--- config.mk ---
export PLATFORM = asap7
export DESIGN_NAME = pdm_cic_array
export DESIGN_NICKNAME = d
export VERILOG_FILES = /design/src/rtl/pdm_cic_array.sv
export SDC_FILE = /design/constraint.sdc
export NUM_CORES = 2
export LEC_CHECK = 0
export CORE_UTILIZATION = 55
export CORNER = WC
export CTS_CLUSTER_SIZE = 20
export DETAILED_ROUTE_END_ITERATION = 6
export DONT_BUFFER_PORTS = 1
export PLACE_DENSITY = 0.73
export SETUP_SLACK_MARGIN = 2.0
export SLEW_MARGIN = 10
export SYNTH_ARGS = -nofsm -noshare
export SYNTH_HDL_FRONTEND = slang
export SYNTH_SLANG_ARGS = --single-unit
--- constraint.sdc ---
# times in ps, capacitances in fF
create_clock -name clk_i -period 2320 [get_ports clk_i]
set_input_delay 0 -clock clk_i [delete_from_list [all_inputs] [get_ports clk_i]]
set_output_delay 0 -clock clk_i [all_outputs]
set_load 0.5 [all_outputs]
--- src/rtl/pdm_cic_array.sv ---
// Multi-line PDM front end: PDM clock, dual-edge sampling,
// per-channel CIC decimation and a channel-tagged PCM FIFO.
module pdm_cic_array #(
  parameter int LINES          = 2,
  parameter int CIC_ORDER      = 3,
  parameter int MAX_DECIMATION = 128,
  parameter int PCM_WIDTH      = 16,
  parameter int FIFO_DEPTH     = 8,
  localparam int W  = CIC_ORDER*$clog2(MAX_DECIMATION)+1,
  localparam int SW = $clog2(W),
  localparam int CH = 2*LINES,
  localparam int CW = $clog2(CH)
) (
  input  logic                 clk_i,
  input  logic                 rst_n_i,
  input  logic                 enable_i,
  input  logic [7:0]           clock_divisor_i,
  input  logic [7:0]           decimation_i,
  input  logic [SW-1:0]        shift_i,
  input  logic [LINES-1:0]     pdm_data_i,
  output logic                 pdm_clk_o,
  output logic [PCM_WIDTH-1:0] pcm_o,
  output logic [CW-1:0]        channel_o,
  output logic                 valid_o,
  input  logic                 ready_i,
  output logic                 overrun_o,
  input  logic                 clear_i
);

  localparam int N   = CIC_ORDER;
  localparam int DW  = $clog2(MAX_DECIMATION);
  localparam int AW  = $clog2(FIFO_DEPTH);
  localparam int WCW = $clog2(N+2);
  localparam int XW  = (W > PCM_WIDTH) ? W : PCM_WIDTH;
  localparam logic [8:0] MAXD = 9'(MAX_DECIMATION);
  localparam logic [WCW-1:0] WARM = WCW'(N+1);
  localparam logic signed [XW-1:0] PMAX =
    {{(XW-PCM_WIDTH+1){1'b0}}, {(PCM_WIDTH-1){1'b1}}};
  localparam logic signed [XW-1:0] PMIN =
    {{(XW-PCM_WIDTH+1){1'b1}}, {(PCM_WIDTH-1){1'b0}}};

  logic          en_q, run;
  logic [7:0]    div_q;
  logic [DW-1:0] dm1_q;
  logic [SW-1:0] shift_q;
  logic [8:0]    d_in, d_cl;

  // run is held off for the enable-rise cycle so config is latched first
  assign run  = enable_i & en_q;
  assign d_in = {1'b0, decimation_i};

  always_comb begin
    d_cl = d_in;
    if (d_in < 9'd2)      d_cl = 9'd2;
    else if (d_in > MAXD) d_cl = MAXD;
  end

  always_ff @(posedge clk_i or negedge rst_n_i) begin
    if (!rst_n_i) begin
      en_q    <= 1'b0;
      div_q   <= '0;
      dm1_q   <= '0;
      shift_q <= '0;
    end else begin
      en_q <= enable_i;
      if (enable_i && !en_q) begin
        div_q   <= clock_divisor_i;
        dm1_q   <= DW'(d_cl - 9'd1);
        shift_q <= shift_i;
      end
    end
  end

  logic [7:0]    div_cnt;
  logic [DW-1:0] dec_cnt;
  logic          pdm_clk_q, tick, rise, fall, snap_req;

  assign tick = run && (div_cnt == div_q);
  assign rise = tick & ~pdm_clk_q;
  assign fall = tick & pdm_clk_q;

  always_ff @(posedge clk_i or negedge rst_n_i) begin
    if (!rst_n_i) begin
      div_cnt   <= '0;
      dec_cnt   <= '0;
      pdm_clk_q <= 1'b0;
      snap_req  <= 1'b0;
    end else if (!run) begin
      div_cnt   <= '0;
      dec_cnt   <= '0;
      pdm_clk_q <= 1'b0;
      snap_req  <= 1'b0;
    end else begin
      snap_req <= 1'b0;
      if (tick) begin
        div_cnt   <= '0;
        pdm_clk_q <= ~pdm_clk_q;
      end else begin
        div_cnt <= div_cnt + 8'd1;
      end
      if (fall) begin
        if (dec_cnt == dm1_q) begin
          dec_cnt  <= '0;
          snap_req <= 1'b1;
        end else begin
          dec_cnt <= dec_cnt + DW'(1);
        end
      end
    end
  end

  logic [W-1:0] integ [CH][N];

  always_ff @(posedge clk_i or negedge rst_n_i) begin
    if (!rst_n_i) begin
      for (int c = 0; c < CH; c++)
        for (int i = 0; i < N; i++)
          integ[c][i] <= '0;
    end else begin
      for (int c = 0; c < CH; c++) begin
        if (!run) begin
          for (int i = 0; i < N; i++)
            integ[c][i] <= '0;
        end else if ((c % 2 == 1) ? rise : fall) begin
          integ[c][0] <= integ[c][0] +
            (pdm_data_i[c/2] ? W'(1) : '1);
          for (int i = 1; i < N; i++)
            integ[c][i] <= integ[c][i] + integ[c][i-1];
        end
      end
    end
  end

  logic [W-1:0]   snap [CH];
  logic [WCW-1:0] warm;

  always_ff @(posedge clk_i or negedge rst_n_i) begin
    if (!rst_n_i) begin
      for (int c = 0; c < CH; c++) snap[c] <= '0;
      warm <= '0;
    end else if (!run) begin
      for (int c = 0; c < CH; c++) snap[c] <= '0;
      warm <= '0;
    end else if (snap_req) begin
      for (int c = 0; c < CH; c++) snap[c] <= integ[c][N-1];
      if (warm != WARM) warm <= warm + WCW'(1);
    end
  end

  typedef enum logic {IDLE, RUN} seq_t;
  seq_t          st, st_n;
  logic [CW-1:0] idx, idx_n;
  logic          push;

  always_ff @(posedge clk_i or negedge rst_n_i) begin
    if (!rst_n_i) begin
      st  <= IDLE;
      idx <= '0;
    end else if (!run) begin
      st  <= IDLE;
      idx <= '0;
    end else begin
      st  <= st_n;
      idx <= idx_n;
    end
  end

  always_comb begin
    st_n  = st;
    idx_n = idx;
    push  = 1'b0;
    unique case (st)
      IDLE: begin
        if (snap_req) begin
          st_n  = RUN;
          idx_n = '0;
        end
      end
      RUN: begin
        push = (warm == WARM);
        if (idx == CW'(CH-1)) st_n = IDLE;
        else idx_n = idx + CW'(1);
      end
    endcase
  end

  logic [W-1:0] comb_d [CH][N];
  logic [W-1:0] cin [N];
  logic [W-1:0] cout;

  always_comb begin
    cout = snap[idx];
    for (int i = 0; i < N; i++) begin
      cin[i] = cout;
      cout   = cout - comb_d[idx][i];
    end
  end

  always_ff @(posedge clk_i or negedge rst_n_i) begin
    if (!rst_n_i) begin
      for (int c = 0; c < CH; c++)
        for (int i = 0; i < N; i++)
          comb_d[c][i] <= '0;
    end else if (!run) begin
      for (int c = 0; c < CH; c++)
        for (int i = 0; i < N; i++)
          comb_d[c][i] <= '0;
    end else if (st == RUN) begin
      for (int i = 0; i < N; i++)
        comb_d[idx][i] <= cin[i];
    end
  end

  logic signed [W-1:0]  shd;
  logic signed [XW-1:0] shx;
  logic [PCM_WIDTH-1:0] pcm_s;

  assign shd = $signed(cout) >>> shift_q;
  assign shx = XW'(shd);

  always_comb begin
    pcm_s = shx[PCM_WIDTH-1:0];
    if (shx > PMAX)      pcm_s = PMAX[PCM_WIDTH-1:0];
    else if (shx < PMIN) pcm_s = PMIN[PCM_WIDTH-1:0];
  end

  logic [CW+PCM_WIDTH-1:0] mem [FIFO_DEPTH];
  logic [CW+PCM_WIDTH-1:0] head;
  logic [AW:0]             wr_ptr, rd_ptr;
  logic                    empty, full, pop, wr_en, drop, ovr_q;

  assign empty = (wr_ptr == rd_ptr);
  assign full  = (wr_ptr[AW] != rd_ptr[AW]) &&
                 (wr_ptr[AW-1:0] == rd_ptr[AW-1:0]);
  assign pop   = ~empty & ready_i;
  // a pop in the same cycle frees the slot, so the push still lands
  assign wr_en = push & (~full | pop);
  assign drop  = push & full & ~pop;

  always_ff @(posedge clk_i) begin
    if (wr_en) mem[wr_ptr[AW-1:0]] <= {idx, pcm_s};
  end

  always_ff @(posedge clk_i or negedge rst_n_i) begin
    if (!rst_n_i) begin
      wr_ptr <= '0;
      rd_ptr <= '0;
    end else if (!run) begin
      wr_ptr <= '0;
      rd_ptr <= '0;
    end else begin
      if (wr_en) wr_ptr <= wr_ptr + (AW+1)'(1);
      if (pop)   rd_ptr <= rd_ptr + (AW+1)'(1);
    end
  end

  always_ff @(posedge clk_i or negedge rst_n_i) begin
    if (!rst_n_i) ovr_q <= 1'b0;
    else          ovr_q <= (ovr_q & ~clear_i) | drop;
  end

  assign head      = mem[rd_ptr[AW-1:0]];
  assign valid_o   = ~empty;
  assign pcm_o     = empty ? '0 : head[PCM_WIDTH-1:0];
  assign channel_o = empty ? '0 : head[CW+PCM_WIDTH-1:PCM_WIDTH];
  assign pdm_clk_o = pdm_clk_q;
  assign overrun_o = ovr_q;

endmodule
Word-level counts from Yosys, hierarchy flattened
Memories as Yosys holds them, arrays and structs flattened.
Index checks and enable logic that the tools add are counted.
W data, S select, Z words.
- memory bits (writable): 144
- bits in latches: 0
- flip-flop bits (word level): 669
- input bits: 28
- memories: 1
- bits in read-only memories: 0
- output and inout port bits: 21
- logic and storage cells: 177
- memory list (name ; depth ; bits a word ; read ports ; clocked after Yosys merged registers in ; write ports ; RTL line ; source):
    mem ; 8 ; 18 ; 1 ; 0 ; 1 ; 227 ; logic [CW+PCM_WIDTH-1:0] mem [FIFO_DEPTH];
- reduce and logical (&&, ||, !) cells: 7
- shifts and indexed selects: 1
- add/sub/neg operators: 22
- bitwise operators: 17
- $mul: 0
- muxes and demuxes: 63
- $lt $le $gt $ge: 6
- divide/modulo/power cells: 0
- eq/ne operators: 18
- operators by type and width (operator ; number):
    $bwmux W264 ; 3
    $mux W66 ; 11
    $mux W264 ; 2
    $demux W66 S2 ; 3
    $add A22 B22 Y22 ; 12
    $mux W88 ; 2
    $bmux W66 S2 ; 1
    $mux W22 ; 5
    $sub A22 B22 Y22 ; 3
    $mux W16 ; 3
    $bmux W22 S2 ; 1
    $mux W44 ; 1
    $mux W7 ; 5
    $gt A22 B16 Y1 const B ; 1
    $lt A22 B16 Y1 const B ; 1
    $sshr A22 B5 Y22 ; 1
    $mux W4 ; 4
    $mux W8 ; 2
    $ne A2 B1 Y1 const B ; 8
    $mux W1 ; 11
    $mux W3 ; 3
    $ne A3 B3 Y1 const B ; 3
    $add A4 B1 Y4 const B ; 2
    $add A8 B1 Y8 const B ; 1
    other kinds (25) ; 45

Logic depth before layout (Yosys ltp)
- word-level depth: 11
- depth in mapped cells: 46
- gate-level depth less buffers: 28

Worst setup path after synthesis
Ideal clock, no wire load.
- path kind: reg-to-reg
- start: register idx[0]
- end: memory mem[2][3] (netlist bit)
- stages on the path, launching flop included: 46
- arrival: 2135.7 ps
- required time: 2311.8 ps
- path buffers: 19
- setup time: 8.2 ps
- clock period less this slack: 2143.9 ps
- slack: 176.1 ps
- path through: DFFASRHQNx1 BUFx6f BUFx6f BUFx6f BUFx3 BUFx3 BUFx2 BUFx2 BUFx2 BUFx2 BUFx2 BUFx2 BUFx2 BUFx2 BUFx2 BUFx2 AND2x2 AO21x1 (+10 left out) MAJx2 NAND2x1 AO221x1 AO22x1 AOI221x1 OR5x1 AO221x1 AO32x1 OA21x2 OA211x2 OR4x1 AO32x1 OR4x1 AND2x2 BUFx4f BUFx4f OA211x2 BUFx3
- word-level cells in the longest chain between the ends: 11
- elaborated cells between the ends (all ways): 15
- those cells by class: add/sub (3); order compare (2); shift (1); mux (8); bitwise (1)
- RTL lines (what ; RTL line ; source):
    start, declared ; 152 ; logic [CW-1:0] idx, idx_n;
    start signal, assigned ; 164 ; idx <= idx_n;
    $not A2 Y3 (implied by the code) * ; 192, 195 ;
    $bmux W22 S2 / $bmux W66 S2 (equally long branches) ; 192, 195 ;
    $mux W22 (implied by the code) / $mux W66 (equally long branches) (2 in series) ; 192, 195 ;
    $sub A22 B22 Y22 (2 in series) ; 195 ; cout = cout - comb_d[idx][i];
    $sub A22 B22 Y22 * ; 195 ;
    $sshr A22 B5 Y22 * ; 218 ; assign shd = $signed(cout) >>> shift_q;
    $lt A22 B16 Y1 ; 224 ; else if (shx < PMIN) pcm_s = PMIN[PCM_WIDTH-1:0];
    $mux W16 ; 224 ;
    $mux W16 * ; 223 ; if (shx > PMAX) pcm_s = PMAX[PCM_WIDTH-1:0];
    end, declared ; 227 ;
Every way passes the cells marked *; elsewhere a longest branch is shown, timed or not. The select of a mux whose other input is x is not followed.

Final worst setup path
- start: register idx[0]
- end: memory mem[2][0] (netlist bit)
Same word-level chain as after synthesis.

==> results.py <==
metrics = {
    "setup_path": {
        "critPathCaptureType": "register",
        "criticalPathCategory": "register to register",
        "critPathLaunchType": "register",
        "max_stage_delay_ps": 205,
        "crit_required_ps": 2446,
        "path_common_cell": "FAx1",
        "path_max_fanout": 57,
        "cp_data_arrival_time_ps": 2180,
        "crit_slowest_cell": "FAx1",
    },
    "synthesis": {
        "ys.flop_type": "DFFASRHQNx1",
        "yosysTopAreaCell": "DFFASRHQNx1",
        "avgSynthCellArea_sq_um": 0.1414,
        "synth.distinct_cells": 54,
        "synthArstFlopShare": 0.8229,
        "ys_warn_count": 1,
        "syn-cell-area_sq_um": 854.1,
        "synthCells": 6039,
        "yosysTopAreaCellShare": 0.2969,
        "synth_top_cells_by_area": "DFFASRHQNx1 30%, XNOR2x2 6.7%, AND2x2 5.4%",
        "synth-seq-cells": 813,
        "ys_seq_area_frac": 0.3461,
    },
    "global_route": {
        "grt-ovfl-total": 0,
        "track_usage": 0.1207,
        "busiest_layer": "M2",
        "m3_usage": 0.2603,
        "grt_pass1_vias": 49183,
        "grt_use_m4": 0.01889,
        "grtUsagem2": 0.2936,
        "grt_max_degree": 111,
        "grt_pass1_wl_um": 27060,
    },
    "route": {
        "post-route-drc-count": 0,
        "wl_um": 17600,
        "drt-vias-per-instance": 8.466,
        "drt_iter0_markers": 1343,
        "firstDrtPassIters": 4,
        "vias": 56493,
        "ant_nets": 0,
        "wl_per_cell_um": 2.638,
    },
    "die": {
        "std_cell_rows": 145,
        "die_y_um": 41.41,
        "start_util": 0.5542,
        "ioPinCount": 49,
        "die_area_sq_um": 1714,
        "dieWidth_um": 41.41,
        "core_sq_um": 1541,
    },
    "clock_tree": {
        "clk_path_buf_depth": 3,
        "cts_root_buf": "BUFx8",
        "clk_pin_slew_ps": 24,
        "clk_latency_ps": 156,
        "cts_tree": "done",
        "cts.sinks": 813,
        "htree_levels": 2,
        "numCtsBuffers": 49,
        "cts_setup_buffers": 0,
        "hold_buffers": 159,
    },
    "status": {
        "status": "completed",
    },
    "timing": {
        "worstMarginPinSlew_ps": 277.5,
        "finalCritPeriodShare": 0.8852,
        "period_minus_slack_ps": 2054,
        "fin_skew_ps": 19.93,
        "relSlewSlack": 0.1329,
        "whs_ps": 13.45,
        "setup_violations": 0,
        "max_clock_freq_mhz": 486.9,
        "hold_violations": 0,
        "rsz0062_at_grt": "no",
        "slew_viol_final": 0,
        "setup_tns_ps": 0,
    },
    "power": {
        "ir_worst_vdd_v": 0.0004447,
        "p_leak_nw": 11050,
        "power_uw": 523.9,
        "powerDensity_nw_per_um2": 596.9,
    },
    "finish": {
        "area_growth_pct": 2.764,
        "n_fill_cell": 7538,
        "final_cell_area_sq_um": 877.7,
        "layout-drive-gt1-share": 0.4003,
        "fin_nets": 6350,
        "multi_input_area_sq_um": 485.3,
        "antenna_cells": 0,
        "final-instance-count-excl-fill": 6673,
        "seq_area_sq_um": 295.6,
    },
    "place": {
        "place_area_sq_um": 846.1,
        "portBuffers": 0,
        "place_hpwl_um": 11740,
        "gp_congestion": 0.5829,
        "place_inst": 6429,
    },
    "worst_hold_path": {
        "hp-class": "input pin to register",
    },
    "flow_run": {
        "cap_violations": 0,
    },
}
[critical path, delay by kind of cell (launching register included)]
| family | cells | cell delay (ps) |
|---|---|---|
| AO/OA/AOI/OAI | 12 | 652 |
| adder cells (fa/ha/maj) | 6 | 530 |
| AND/OR/NAND/NOR | 3 | 278 |
| buffers and inverters | 7 | 372 |
| flip-flops | 1 | 174 |
[final cells by class]
class | count | share of cell area
tie | 669 | 0.03334
clock buffer | 76 | 0.02105
tap | 363 | 0.01206
multi-input combinational | 4102 | 0.5529
timing repair buffer | 242 | 0.02256
clock inverter | 6 | 0.001013
inverter | 402 | 0.02030
sequential | 813 | 0.3368
[metrics by stage]
stage | worst slack, ps | util
final | 266.4 | 0.5695
after floorplan | 176.1 | -
after global routing | 203.0 | 0.5695
after detailed placement | 289.9 | 0.5490
after CTS | 285.3 | 0.5692
after global placement | 305.8 | 0.5490
[cell families after synthesis]
family,after synthesis,synth area share
compound gates,1605,0.2434
xor+xnor,515,0.09672
fa+ha+maj,326,0.05376
buf+inv,1123,0.08573
flops,813,0.3461
other cells,1,0.00005121
simple gates,1656,0.1743
[power by group]
| group | leakage (nW) | internal [mW] | switching [mW] |
|---|---|---|---|
| Sequential | 1650 | 0.206 | 0.00151 |
| Clock | 402 | 0.131 | 0.116 |
| Combinational | 9000 | 0.0197 | 0.0398 |
| Total | 11100 | 0.356 | 0.157 |
[flip-flops by register name (all words and copies together), names as in the netlist]
name and count:
snap 88, comb_d 264, snap_req 1, en_q 1
shift_q 5, mem 144, idx 2, wr_ptr 4
integ 264, st 1, overrun_o 1, div_cnt 8
pdm_clk_o 1, div_q 8, warm 3, dm1_q 7
rd_ptr 4, dec_cnt 7
[layer usage]
metal	wire [um]	share of wire
M7	0	0
M6	3	0.00017
M5	255	0.014
M4	1839	0.10
M3	9120	0.52
M2	6382	0.36
[placed cells by master (no fill, tap or decap), types with 67 or more instances in the layout]
master,count
OR2x2,114
OA21x2,155
XOR2x2,155
OR3x1,161
INVx1,393
OAI21x1,67
DFFHQNx1,144
XNOR2x2,359
OA211x2,392
MAJx2,283
BUFx2,212
NAND2x1,448
AO211x2,98
AND3x1,114
NOR2x1,119
AND2x2,532
TIEHIx1,669
OR4x1,71
AO21x1,320
DFFASRHQNx1,669
OAI22x1,279
[cells in the mapped netlist (all sizes together), types with 21 or more instances]
master / instances
FA: 43
MAJ: 283
AND4: 56
DFFASRHQN: 669
BUF: 721
NOR2: 120
AO32: 28
AO211: 98
INV: 402
AOI21: 53
AND2: 534
AOI211: 50
AO21: 323
OR4: 71
OA21: 155
OR2: 114
OR3: 161
XNOR2: 360
DFFHQN: 144
AO22: 24
OAI21: 67
OA211: 392
XOR2: 155
AO31: 29
NAND2: 449
OAI22: 279
OA22: 21
AND3: 115
[worst paths after layout]
kind	start	endpoint	slack (ps)	depth (start not counted)
worst min-delay path	pdm_data_i[0]	integ[182]	13	6
max in group asynchronous	rst_n_i	integ[116]	2009	8
worst max register to register	idx[0]	mem[2][0]	266	28
min in group asynchronous	rst_n_i	comb_d[105]	26	7
worst min register to register	mem[7][15]	mem[7][15]	77	1
worst max-delay path	idx[0]	mem[2][0]	266	28
(Power assumes the default switching activity.)
